===== config.mk =====
export PLATFORM = asap7
export DESIGN_NAME = output_trans
export DESIGN_NICKNAME = d
export VERILOG_FILES = /design/src/rtl/output_trans_pkg.sv /design/src/rtl/output_trans_wino_1d_out.sv /design/src/rtl/output_trans.sv
export SDC_FILE = /design/constraint.sdc
export NUM_CORES = 2
export LEC_CHECK = 0
export BUFFER_PORTS_ARGS = -buffer_cell BUFx2_ASAP7_75t_R
export CAP_MARGIN = 20
export CELL_PAD_IN_SITES_DETAIL_PLACEMENT = 2
export CELL_PAD_IN_SITES_GLOBAL_PLACEMENT = 2
export CORE_MARGIN = 1
export CORE_UTILIZATION = 30
export CORNER = BC
export DETAILED_ROUTE_END_ITERATION = 12
export GPL_TIMING_DRIVEN = 0
export PLACE_DENSITY_LB_ADDON = 0.1
export SETUP_SLACK_MARGIN = 15.0
export SYNTH_ARGS = -nofsm -noshare
export SYNTH_HDL_FRONTEND = slang
export SYNTH_SLANG_ARGS = --single-unit

===== constraint.sdc =====
# times in ps, capacitances in fF
create_clock -name clk -period 1920 [get_ports clk]
set_input_delay 384 -clock clk [delete_from_list [all_inputs] [get_ports clk]]
set_output_delay 384 -clock clk [all_outputs]
set_load 0.5 [all_outputs]

===== src/rtl/output_trans_pkg.sv =====
// Shared constants, state encoding and int8 saturation for the Winograd
// F(2x2,3x3) output transform.
package output_trans_pkg;

  localparam int PROD_W_DEF = 16;
  localparam int ACC_W_DEF  = 24;

  localparam int TILE_IN  = 4;
  localparam int TILE_OUT = 2;

  localparam int INT8_MAX = 127;
  localparam int INT8_MIN = -128;

  typedef enum logic [1:0] {
    ST_ACC = 2'd0,
    ST_ROW = 2'd1,
    ST_COL = 2'd2,
    ST_OUT = 2'd3
  } state_t;

  function automatic logic [7:0] sat_int8(input logic signed [63:0] v);
    if (v > 64'(INT8_MAX)) begin
      return 8'(INT8_MAX);
    end else if (v < 64'(INT8_MIN)) begin
      return 8'(INT8_MIN);
    end else begin
      return v[7:0];
    end
  endfunction

endpackage


===== src/rtl/output_trans_wino_1d_out.sv =====
// 1-D Winograd output transform A^T = [1 1 1 0; 0 1 -1 -1] on four signed
// inputs; outputs grow by two bits so no intermediate can overflow.
module wino_1d_out #(
  parameter int W = 24
) (
  input  logic signed [W-1:0] a,
  input  logic signed [W-1:0] b,
  input  logic signed [W-1:0] c,
  input  logic signed [W-1:0] d,
  output logic signed [W+1:0] y0,
  output logic signed [W+1:0] y1
);

  always_comb begin
    y0 = (W+2)'(a) + (W+2)'(b) + (W+2)'(c);
    y1 = (W+2)'(b) - (W+2)'(c) - (W+2)'(d);
  end

endmodule


===== src/rtl/output_trans.sv =====
// Winograd F(2x2,3x3) output transform: accumulates 4x4 product tiles over
// channels, then applies A^T*M*A, requantises and emits a 2x2 int8 tile.
module output_trans
  import output_trans_pkg::*;
#(
  parameter int PROD_W = PROD_W_DEF,
  parameter int ACC_W  = ACC_W_DEF
) (
  input  logic                 clk,
  input  logic                 rst,
  input  logic                 in_valid,
  output logic                 in_ready,
  input  logic                 in_last,
  input  logic [16*PROD_W-1:0] in_data,
  input  logic [3:0]           shift,
  output logic                 out_valid,
  input  logic                 out_ready,
  output logic [31:0]          out_data
);

  localparam int NUM_ELEM = TILE_IN * TILE_IN;

  state_t                  state;
  logic                    first;
  logic [3:0]              shift_q;
  logic signed [ACC_W-1:0] acc [NUM_ELEM];
  logic signed [ACC_W+1:0] t_d [TILE_OUT][TILE_IN];
  logic signed [ACC_W+1:0] t_q [TILE_OUT][TILE_IN];
  logic signed [ACC_W+3:0] y_d [TILE_OUT][TILE_OUT];
  logic signed [ACC_W+3:0] y_sh [TILE_OUT][TILE_OUT];
  logic [31:0]             out_data_d;

  assign in_ready = (state == ST_ACC);

  // Column j of the accumulator feeds one row-stage transform: T(:,j) = A^T * acc(:,j)
  for (genvar j = 0; j < TILE_IN; j++) begin : g_row
    wino_1d_out #(.W(ACC_W)) u_row (
      .a  (acc[j]),
      .b  (acc[TILE_IN + j]),
      .c  (acc[2*TILE_IN + j]),
      .d  (acc[3*TILE_IN + j]),
      .y0 (t_d[0][j]),
      .y1 (t_d[1][j])
    );
  end

  for (genvar i = 0; i < TILE_OUT; i++) begin : g_col
    wino_1d_out #(.W(ACC_W+2)) u_col (
      .a  (t_q[i][0]),
      .b  (t_q[i][1]),
      .c  (t_q[i][2]),
      .d  (t_q[i][3]),
      .y0 (y_d[i][0]),
      .y1 (y_d[i][1])
    );
  end

  always_comb begin
    out_data_d = '0;
    for (int unsigned i = 0; i < TILE_OUT; i++) begin
      for (int unsigned j = 0; j < TILE_OUT; j++) begin
        y_sh[i][j] = y_d[i][j] >>> shift_q;
        out_data_d[8*(2*i+j) +: 8] = sat_int8(64'(y_sh[i][j]));
      end
    end
  end

  always_ff @(posedge clk or posedge rst) begin
    if (rst) begin
      state     <= ST_ACC;
      first     <= 1'b1;
      shift_q   <= '0;
      out_valid <= 1'b0;
      out_data  <= '0;
      for (int unsigned k = 0; k < NUM_ELEM; k++) begin
        acc[k] <= '0;
      end
      for (int unsigned i = 0; i < TILE_OUT; i++) begin
        for (int unsigned j = 0; j < TILE_IN; j++) begin
          t_q[i][j] <= '0;
        end
      end
    end else begin
      case (state)
        ST_ACC: begin
          if (in_valid) begin
            // First beat of a tile overwrites rather than adds, so no clear cycle is needed
            for (int unsigned k = 0; k < NUM_ELEM; k++) begin
              acc[k] <= (first ? '0 : acc[k])
                        + ACC_W'(signed'(in_data[PROD_W*k +: PROD_W]));
            end
            first <= 1'b0;
            if (in_last) begin
              shift_q <= shift;
              state   <= ST_ROW;
            end
          end
        end
        ST_ROW: begin
          t_q   <= t_d;
          state <= ST_COL;
        end
        ST_COL: begin
          out_data  <= out_data_d;
          out_valid <= 1'b1;
          state     <= ST_OUT;
        end
        ST_OUT: begin
          if (out_ready) begin
            out_valid <= 1'b0;
            first     <= 1'b1;
            state     <= ST_ACC;
          end
        end
        default: state <= ST_ACC;
      endcase
    end
  end

endmodule


# After elaboration in Yosys (flattened, before gate mapping)
# Cells that the tools add are included.
# W data, S select, Z words.
# word_totals
regBits	632
in_bits	265
word_cells	128
# op_classes
reduce_logical	8
n_mux	33
shift	4
n_addsub	40
n_lt_le_gt_ge	8
eq_ne	6
# ops
cell	n
$add A24 B24 Y24	16
$mux W24	16
$gt A28 B8 Y1 const B	4
$lt A28 B8 Y1 const B	4
$sshr A28 B4 Y28	4
$add A25 B24 Y26	4
$sub A25 B24 Y26	4
$add A24 B24 Y25	4
$sub A24 B24 Y25	4
$mux W8	8
$add A27 B26 Y28	2
$sub A27 B26 Y28	2
$add A26 B26 Y27	2
$sub A26 B26 Y27	2
$reduce_and A3 Y1	3
$pmux W2 S4	1
$mux W2	3
$eq A2 B2 Y1 const B	2
$ne A2 B2 Y1 const B	2
$pmux W1 S2	2
$reduce_and A2 Y1	2
$reduce_bool A2 Y1	2
$mux W1	3
$eq A2 B1 Y1 const B	1
2 further kinds	2

# Longest topological paths before layout
# logic_depth
depth_word	6
mapped_depth	52
mapped_depth_nobuf	38

# Cells and area by module
# Synthesis repeated with hierarchy kept, for this count alone.
# unflattened
cells_unflattened	11728
hier_area_um2	1371.730
# modules_own_cells
module	seq_area_each_um2	area_per_inst_um2	cells_per_inst	n_inst
output_trans	239.579	1002.390	8618	1
wino_1d_out at g_row[0].u_row ...	0.000	61.134	512	4
wino_1d_out at g_col[0].u_col ...	0.000	62.402	531	2

# Least setup slack after synthesis
# No wires, ideal clock.
# synth_timing
path_type	register -> register
from	reg first
to	reg acc[117] (netlist name)
required_time_ps	1905.2
slack_ps	805.3
n_path_buf	16
t_arrival_ps	1100.0
setup_ps	14.8
period_less_slack_ps	1114.7
path_stages_with_launch	52
cell_sequence	DFFASRHQNx1 BUFx2 BUFx2 BUFx2 BUFx2 BUFx2 BUFx2 BUFx3 BUFx2 BUFx2 BUFx2 BUFx3 BUFx2 BUFx3 BUFx2 BUFx2 BUFx2 NAND2x1 [... 16 more ...] INVx1 OA22x2 AO22x1 AO32x1 OA21x2 AO21x1 AO32x1 AO21x1 AO22x1 AO22x1 NAND2x1 AOI21x1 AO21x1 AO22x1 AO21x1 XNOR2x2 AO21x1 OA211x2
# synth_between
elab_chain_cells	2
# synth_lines
element	line	text
start, declared	output_trans.sv:24	logic first;
start signal, assigned	output_trans.sv:71	first <= 1'b1;
start signal, assigned	output_trans.sv:92	first <= 1'b0;
start signal, assigned	output_trans.sv:111	first <= 1'b1;
$mux W24	output_trans.sv:89	acc[k] <= (first ? '0 : acc[k])
$add A24 B24 Y24	output_trans.sv:90	+ ACC_W'(signed'(in_data[PROD_W*k +: PROD_W]));
end signal, assigned by index	output_trans.sv:89	
end, declared	output_trans.sv:26	logic signed [ACC_W-1:0] acc [NUM_ELEM];
# Every way passes these cells.
# A chain may end at the register's enable or synchronous reset.

# Worst setup path in the final report
# layout_timing
from	reg first
to	reg acc[46] (netlist name)
# Same word-level chain as after synthesis.

==> results.sh <==
export IMPL_fill_cells=20663
export IMPL_m4WireLength_mm=4.69
export IMPL_utilization_pct=32.8
export IMPL_wl_mm=53.8
export IMPL_synthDistinctLibCells=46
export IMPL_period_needed_ps=1740
export IMPL_synth_yosys_seq_area_share_pct=22.1
export IMPL_num_rows=222
export IMPL_finalNetCount=10361
export IMPL_cp_end_kind="register"
export IMPL_holdCritPathClass="reg -> reg"
export IMPL_multiInputGateArea_um2=765
export IMPL_postSynthAreaPerCell_um2=0.124
export IMPL_path_clk_slew_ps=14
export IMPL_critPathMostFrequentCell="BUFx2"
export IMPL_synth_top_area_share_pct=22.1
export IMPL_drv_cap=0
export IMPL_wl_m2_mm=19.6
export IMPL_die_w_um=62.1
export IMPL_critPathMaxStageDelay_ps=72
export IMPL_ff_latch_area_um2=240
export IMPL_failed_checks="slew limit"
export IMPL_rsz0062_at_grt="false"
export IMPL_dr_pass1_iters=5
export IMPL_drtIter0Drc=2328
export IMPL_hold_viol=0
export IMPL_ctsResizeCount=0
export IMPL_arrival_ps=1809
export IMPL_grt_pass1_wl_mm=69.3
export IMPL_crit_type="reg -> reg"
export IMPL_cp_max_fo=10
export IMPL_required_ps=1989
export IMPL_cts_root_buffer="BUFx16f"
export IMPL_coreArea_um2=3600
export IMPL_grt_pass1_vias=83350
export IMPL_cts_buffers=45
export IMPL_io_buffers=283
export IMPL_grt_start_max_net_pins=81
export IMPL_worst_slew_pin_slew_ps=347
export IMPL_cp_start_kind="register"
export IMPL_diodes=0
export IMPL_clock_latency_ps=91
export IMPL_fmaxAchievable_mhz=575
export IMPL_synthTopCellsByCount="AO21x1, INVx1, OA21x2"
export IMPL_cts_setup_buffers=0
export IMPL_dp_hpwl_mm=43.4
export IMPL_avgViaCountPerCell=9.27
export IMPL_synth_area_leaders="DFFASRHQNx1, AO21x1, FAx1, OA21x2, XNOR2x2"
export IMPL_ys_warnings_count=1
export IMPL_clock_skew_ps=14.9
export IMPL_final_area_um2=1180
export IMPL_gr_usage_all_layers_pct=16.2
export IMPL_place_area_um2=1150
export IMPL_synth_most_common_cell="AO21x1"
export IMPL_drv_slew=21
export IMPL_postCtsHoldBufs=0
export IMPL_area_growth_pct=8.89
export IMPL_grt_overflow_total=0
export IMPL_synth_area_leader_cell="DFFASRHQNx1"
export IMPL_cts_max_path_buffers=3
export IMPL_setup_viol=0
export IMPL_fin_setup_tns_ps=0
export IMPL_vias=96404
export IMPL_dieArea_um2=3850
export IMPL_io_pins=299
export IMPL_drive_above_1_share_pct=39.1
export IMPL_relSlewSlack_pct=-8.42
export IMPL_m3_length_mm=26.9
export IMPL_fp_dieH_um=62.1
export IMPL_cts_tree="done"
export IMPL_min_period_over_period_pct=90.6
export IMPL_synth_ff_type="DFFASRHQNx1"
export IMPL_drc_errors=0
export IMPL_ys_ff_latch=632
export IMPL_syn_cell_area_um2=1080
export IMPL_syn_inst=8732
export IMPL_status="finished with violations"
export IMPL_initial_core_util_pct=30.1
export IMPL_ant_nets=0
export IMPL_htree_levels=2
export IMPL_clock_sinks=632
export IMPL_wire_per_inst_um=5.18
export IMPL_cpMaxStageDelayCell="DFFASRHQNx1"
export IMPL_async_flop_share_pct=100
export IMPL_gp_congestion=0.636
## state kept, by name (all words and copies together), names as in the netlist
signal	count
first	1
t_q	208
out_data	32
shift_q	4
out_valid	1
acc	384
state	2
## routing by layer
| metal | track usage, % | share of wire, % | vias up |
|---|---|---|---|
| M3 | 34.5 | 50 | 6042 |
| M2 | 34.5 | 36 | 59005 |
| M7 | 0.129 | 0.093 | - |
| M4 | 4.79 | 8.7 | 769 |
| M1 | - | - | 30564 |
| M6 | 0 | 0.015 | 8 |
| M5 | 4.84 | 4.8 | 16 |
## area by class of cell
type                       instances  share of cell area [%]
buffer                           473                    2.94
clock inverter                    14                   0.205
inverter                         971                    3.61
tie                              632                    2.35
clock buffer                      69                    1.99
multi-input combinational       6655                    65.0
timing repair buffer             291                    1.97
sequential                       632                    20.3
tap                              668                    1.65
## worst paths after layout
check,startpoint,end,slack (ps),cells past startpoint
setup / recovery,first$_DFFE_PP1P_,acc[46]$_DFFE_PP0P_,180,50
max in group asynchronous,rst,acc[376]$_DFFE_PP0P_,1249,6
setup reg to reg,first$_DFFE_PP1P_,acc[46]$_DFFE_PP0P_,180,50
hold / removal,out_data[21]$_DFFE_PP0P_,out_data[21]$_DFFE_PP0P_,40,1
min in group asynchronous,rst,state[0]$_DFFE_PP0P_,311,2
hold reg to reg,out_data[21]$_DFFE_PP0P_,out_data[21]$_DFFE_PP0P_,40,1
## metrics by stage
| step | setup WS, ps | hold slack [ps] | std cells |
|---|---|---|---|
| 6_report | 180 | 39.6 | 10405 |
| 2_1_floorplan | 715 | 37.3 | 9363 |
| 3_5_place_dp | 241 | 39.3 | 10322 |
| 5_1_grt | 170 | 40.2 | 10405 |
| 4_1_cts | 230 | 39.6 | 10405 |
| 3_3_place_gp | 241 | 39.1 | 10314 |
## cells by family (layout without fill, tap and decap cells)
kind of cell    after synthesis  after routing  share of synthesized area, %
fa+ha+maj                   770            770                          12.0
buf+inv                    1444           1818                          7.13
flops                       632            632                          22.1
compound gates             2972           2972                          29.8
xor+xnor                    727            727                          10.8
simple gates               2186           2186                          18.1
other cells                   1            632                       0.00404
## cell usage in the layout, fill, tap and decap left out, types with 21 or more instances in the layout
master       count
MAJx2          375
OAI22x1         21
DFFASRHQNx1    632
AND2x2         420
AND4x1          49
AO221x1         60
FAx1           395
OR4x1           67
AO32x1         145
OR5x1           25
OAI21x1        244
OA21x2         765
AND3x1         179
OR3x1          218
XNOR2x2        455
OR2x2          269
INVx1          968
AO21x1         984
XOR2x2         272
NOR2x1         381
TIEHIx1        632
AOI22x1         30
BUFx2          755
OA31x2          22
OA211x2        270
AOI21x1        129
OA22x2          69
NAND2x1        533
AO22x1         147
BUFx24          44
AOI211x1        36
## worst max-delay path, delay by kind of cell, from the launching register on
family,cells,cell delay [ps]
compound gates,17,355
fa+ha+maj,5,142
buf+inv,20,777
flops,1,72
simple gates,8,192
Power is not shown: default switching activity piles up to over one toggle a cycle in this logic, so the estimate is an artifact.
